File: config.mk
export PLATFORM = ihp-sg13g2
export DESIGN_NAME = lsu_bus_master
export DESIGN_NICKNAME = d
export VERILOG_FILES = /design/src/rtl/lsu_bus_master.sv
export SDC_FILE = /design/constraint.sdc
export NUM_CORES = 1
export LEC_CHECK = 0
export ABC_CLOCK_PERIOD_IN_PS = 1200
export BUFFER_PORTS_ARGS = -buffer_cell sg13g2_buf_4
export CORE_MARGIN = 24
export CORE_UTILIZATION = 51
export DETAILED_ROUTE_END_ITERATION = 7
export GPL_ROUTABILITY_DRIVEN = 0
export PLACE_DENSITY = 0.8
export SLEW_MARGIN = 0
export SYNTH_ARGS = -nofsm -noshare
export SYNTH_HDL_FRONTEND = slang
export SYNTH_SLANG_ARGS = --single-unit
File: constraint.sdc
create_clock -name i_clk -period 1.2 [get_ports i_clk]
set_input_delay 0.18 -clock i_clk [delete_from_list [all_inputs] [get_ports i_clk]]
set_output_delay 0.18 -clock i_clk [all_outputs]
set_load 0.01 [all_outputs]
File: src/rtl/lsu_bus_master.sv
// rtl/lsu_bus_master.sv - load/store unit bus master for a byte-lane BRAM array port
// Optional feature: define LSU_MISALIGN_CHECK_EN to reject misaligned halfword/word accesses.
module lsu_bus_master #(
  parameter int TIMEOUT_CYCLES = 16
) (
  input  logic        i_clk,
  input  logic        i_rst_n,
  input  logic        i_req_valid,
  output logic        o_req_ready,
  input  logic        i_req_we,
  input  logic [1:0]  i_req_size,
  input  logic        i_req_unsigned,
  input  logic [31:0] i_req_addr,
  input  logic [31:0] i_req_wdata,
  output logic        o_rsp_valid,
  output logic [31:0] o_rsp_rdata,
  output logic        o_rsp_err,
  output logic        o_en,
  output logic        o_we,
  output logic [1:0]  o_mask_type,
  output logic [31:0] o_addr,
  output logic [31:0] o_data,
  input  logic [31:0] i_data,
  input  logic        i_ack,
  input  logic        i_err
);

  typedef enum logic [1:0] {IDLE, ISSUE, WAIT, RESP} state_t;

  state_t      state_q, state_d;
  logic        we_q;
  logic [1:0]  size_q;
  logic        uns_q;
  logic [31:0] addr_q;
  logic [31:0] wdata_q;
  logic [31:0] rdata_q;
  logic        err_q;
  logic [7:0]  cnt_q;

  logic        misalign;
  logic        reject;
  logic        accept;
  logic        timeout_hit;
  logic [31:0] load_ext;

`ifdef LSU_MISALIGN_CHECK_EN
  // Flag halfwords on odd addresses and words off a 4-byte boundary.
  always_comb begin
    misalign = 1'b0;
    case (i_req_size)
      2'b01:   misalign = i_req_addr[0];
      2'b10:   misalign = |i_req_addr[1:0];
      default: misalign = 1'b0;
    endcase
  end
`else
  // Misaligned accesses go to the memory as-is; its lane logic decides.
  assign misalign = 1'b0;
`endif

  assign reject      = (i_req_size == 2'b11) || misalign;
  assign accept      = (state_q == IDLE) && i_req_valid;
  assign timeout_hit = (cnt_q == 8'(TIMEOUT_CYCLES - 1));

  // Right-aligned memory data, sign- or zero-extended by access size.
  always_comb begin
    load_ext = i_data;
    case (size_q)
      2'b00:   load_ext = {{24{~uns_q & i_data[7]}}, i_data[7:0]};
      2'b01:   load_ext = {{16{~uns_q & i_data[15]}}, i_data[15:0]};
      default: load_ext = i_data;
    endcase
  end

  // State register; reset aborts any access in flight without a response.
  always_ff @(posedge i_clk or negedge i_rst_n) begin
    if (!i_rst_n) begin
      state_q <= IDLE;
    end else begin
      state_q <= state_d;
    end
  end

  // Next-state and output decode; bus outputs are nonzero only in ISSUE.
  always_comb begin
    state_d     = state_q;
    o_req_ready = 1'b0;
    o_en        = 1'b0;
    o_we        = 1'b0;
    o_mask_type = 2'b00;
    o_addr      = 32'h0;
    o_data      = 32'h0;
    o_rsp_valid = 1'b0;
    o_rsp_err   = 1'b0;
    o_rsp_rdata = 32'h0;
    case (state_q)
      IDLE: begin
        o_req_ready = 1'b1;
        if (i_req_valid) state_d = reject ? RESP : ISSUE;
      end
      ISSUE: begin
        o_en        = 1'b1;
        o_we        = we_q;
        o_mask_type = size_q;
        o_addr      = addr_q;
        o_data      = wdata_q;
        state_d     = WAIT;
      end
      WAIT: begin
        if (i_ack || timeout_hit) state_d = RESP;
      end
      RESP: begin
        o_rsp_valid = 1'b1;
        o_rsp_err   = err_q;
        o_rsp_rdata = rdata_q;
        state_d     = IDLE;
      end
      default: state_d = IDLE;
    endcase
  end

  // Request capture, wait counter and response data; ack is only looked at in WAIT.
  always_ff @(posedge i_clk or negedge i_rst_n) begin
    if (!i_rst_n) begin
      we_q    <= 1'b0;
      size_q  <= 2'b00;
      uns_q   <= 1'b0;
      addr_q  <= 32'h0;
      wdata_q <= 32'h0;
      rdata_q <= 32'h0;
      err_q   <= 1'b0;
      cnt_q   <= 8'h0;
    end else begin
      if (accept) begin
        we_q    <= i_req_we;
        size_q  <= i_req_size;
        uns_q   <= i_req_unsigned;
        addr_q  <= i_req_addr;
        wdata_q <= i_req_wdata;
        cnt_q   <= 8'h0;
        rdata_q <= 32'h0;
        err_q   <= reject;
      end else if (state_q == WAIT) begin
        if (i_ack) begin
          rdata_q <= we_q ? 32'h0 : load_ext;
          err_q   <= i_err;
        end else if (timeout_hit) begin
          rdata_q <= 32'h0;
          err_q   <= 1'b1;
        end else begin
          cnt_q <= cnt_q + 8'h1;
        end
      end
    end
  end

endmodule
==> reports/metrics.yaml <==
placed_design:
  place_ws_ns: -0.0257
  place_hpwl_mm: 18.9
  portBuffers: 207
critical_path:
  arrival_ns: 1.11
  crit_type: "reg2out"
  required_ns: 1.02
  setup.worst_path.start_class: "register"
  cp_max_fo: 8
  end_kind: "primary output"
clock_tree:
  clkLatencyLatePin_ns: 0.33
  root_buffer: "buf_4"
  clk_pin_slew_ns: 0.04
  numCtsBuffers: 17
  clock_sinks: 111
  cts_tree: "built"
  cts_max_level: 4
  clockBufferDepth: 2
die:
  fp.dieArea_um2: 34200
  core_um2: 18100
  rows: 35
  io_pins: 208
  die_w_um: 185
  dieHeight_um: 185
  start_util: 0.528
  taps: 0
cells_and_area:
  drive_gt1_frac: 0.399
  insertedDiodeCount: 0
  final_util: 0.782
  synthToLayoutAreaGrowth_pct: 48.2
  fillers: 687
  final_nets: 846
run_status:
  violations: "max-fanout violations, negative setup slack"
  status: "finished, violations left"
run:
  drv_cap: 0
routing:
  drc: 0
  drtIter0Drc: 183
  totalWireLength_mm: 23.8
  ant_nets: 0
  wl_per_cell_um: 32.2
  vias_per_cell: 5.70
  dr_total_vias: 4221
  first_pass_iters: 4
grt:
  overflow: 0
  grt_pass1_wl_mm: 34.5
  antenna_found_initial: 0
  use_metal3: 0.154
  grt_busiest_layer: "Metal2"
  grt_use_metal2: 0.217
  grt_max_degree: 17
  grt_usage: 0.0911
  grt_pass1_vias: 4599
  use_metal4: 0
sta:
  fmax_mhz: 778
  finalCriticalPeriod_ns: 1.29
  final_max_slew_viol_count: 0
  rsz0062_at_grt: "true"
  fin_crit_sh: 1.07
  hold_viol: 0
  fin_skew_ns: 0.00401
  setup_ws_ns: -0.0853
  finalSetupViolCount: 98
  slew_headroom: 0.905
  tightestPinTransition_ns: 0.239
  drv_fanout: 1
logic_synthesis:
  ys_seq_area_frac: 0.570
  synth-seq-cells: 111
  synthFlopType: "dfrbpq_1"
  syn_nets: 565
  synthCells: 460
  yosys_warnings: 1
  syn_area_um2: 9550
  synth_cell_types: 28
  avgSynthCellArea_um2: 20.8
hold_path:
  hold_path_class: "in2reg"
pwr:
  p_leak_nw: 409
  p_per_area_nw_per_um2: 1050
  irDropWorstVdd_v: 0.0193
## power by group
part / internal, mW / switching [mW] / total (mW)
logic: 3.24 / 1.84 / 5.08
clock network: 1.01 / 0.836 / 1.84
registers: 7.33 / 0.631 / 7.96
## flip-flops by register name, summed over array words and instances (netlist names)
name / count
err_q: 1
cnt_q: 8
state_q: 2
uns_q: 1
wdata_q: 32
we_q: 1
size_q: 2
addr_q: 32
rdata_q: 32
## cell usage after synthesis, types with 3 or more instances
library cell | instances | area share
dfrbpq_1 | 111 | 0.57
and2_1 | 109 | 0.10
mux2_1 | 69 | 0.13
a21o_1 | 32 | 0.043
a21oi_1 | 28 | 0.027
nand2_1 | 20 | 0.015
buf_1 | 13 | 0.0099
o21ai_1 | 11 | 0.010
nor2_1 | 10 | 0.0076
buf_2 | 8 | 0.0076
buf_8 | 6 | 0.015
buf_4 | 5 | 0.0076
inv_1 | 5 | 0.0029
nor4_1 | 4 | 0.0046
xnor2_1 | 4 | 0.0061
buf_16 | 3 | 0.014
nand2b_1 | 3 | 0.0029
nor2b_1 | 3 | 0.0029
## through the flow
step	hold WS (ns)	total power [mW]	TNS [ns]	instance area, um^2	std cells
final	0.0315	14.9	-5.11	14100	740
after global routing	0.00568	15.6	-14.52	14100	740
after CTS	0.0143	14.4	-6.23	13600	725
after detailed placement	0.290	12.0	-0.266	12600	697
after global placement	0.285	11.8	0	12600	697
after floorplan	0.262	10.4	0	9550	460
## path summary, 6_finish.rpt
| kind | slack [ns] | start | cells after the start | to |
|---|---|---|---|---|
| max | -0.09 | state_q[0]$_DFFE_PN0P_ | 5 | o_addr[23] |
| max reg2reg | 0 | state_q[1]$_DFFE_PN0P_ | 7 | addr_q[5]$_DFFE_PN0P_ |
| min reg2reg | 0.30 | cnt_q[3]$_DFFE_PN0P_ | 2 | cnt_q[3]$_DFFE_PN0P_ |
| min in group asynchronous | 0.06 | i_rst_n | 1 | wdata_q[24]$_DFFE_PN0P_ |
| max in group asynchronous | 0.68 | i_rst_n | 3 | rdata_q[14]$_DFFE_PN0P_ |
| min | 0.03 | i_req_size[0] | 3 | err_q$_DFFE_PN0P_ |
## layout by cell type (no fill, tap or decap), types with 3 or more instances in the layout
master	netlist	final
and2_1	109	93
buf_4	5	169
nand2b_1	3	3
nor2_1	10	10
dfrbpq_1	111	109
buf_1	13	42
nor4_1	4	3
a21oi_1	28	28
buf_16	3	6
inv_1	5	6
and2_2	0	16
a21o_1	32	32
o21ai_1	11	11
nand2_1	20	20
buf_8	6	79
buf_2	8	17
xnor2_1	4	4
mux2_1	69	69
## per-layer routing
layer,vias to the layer above,routed length [um]
Metal5,-,2
Metal4,2,338
Metal3,75,11100
Metal2,1946,12300
Metal1,2198,-
## worst max-delay path: stages (launching register included)
cell	delay [ns]
dfrbpq_2	0.20
nor2b_2	0.17
buf_8	0.13
buf_16	0.08
and2_1	0.11
buf_8	0.08
## cell families (layout without fill, tap and decap cells)
logic type,after synthesis,after routing,synth area share
AOI/OAI and AO/OA,74,74,0.0842
and+or+nand+nor,162,162,0.152
buffers and inverters,40,320,0.0570
xor gates and xnor gates,4,4,0.00608
muxes,69,69,0.131
DFF,111,111,0.570
## repair_timing
action                     4_1_cts  5_1_grt
pin swaps                        7        7
hold endpoints to repair         0        1
hold buffers                     0        1
gates resized for setup         67       59
setup endpoints to repair      132      178
setup buffers                   11       15
## layout make-up
class                      instances  area [um^2]  area share
multi-input combinational        309         3610       0.255
timing repair buffer             297         4670       0.330
clock inverter                     1         5.44    0.000385
sequential                       111         5440       0.385
inverter                           5         27.2     0.00192
clock buffer                      17          392      0.0277
No activity file was read; power rests on OpenSTA's default activity.
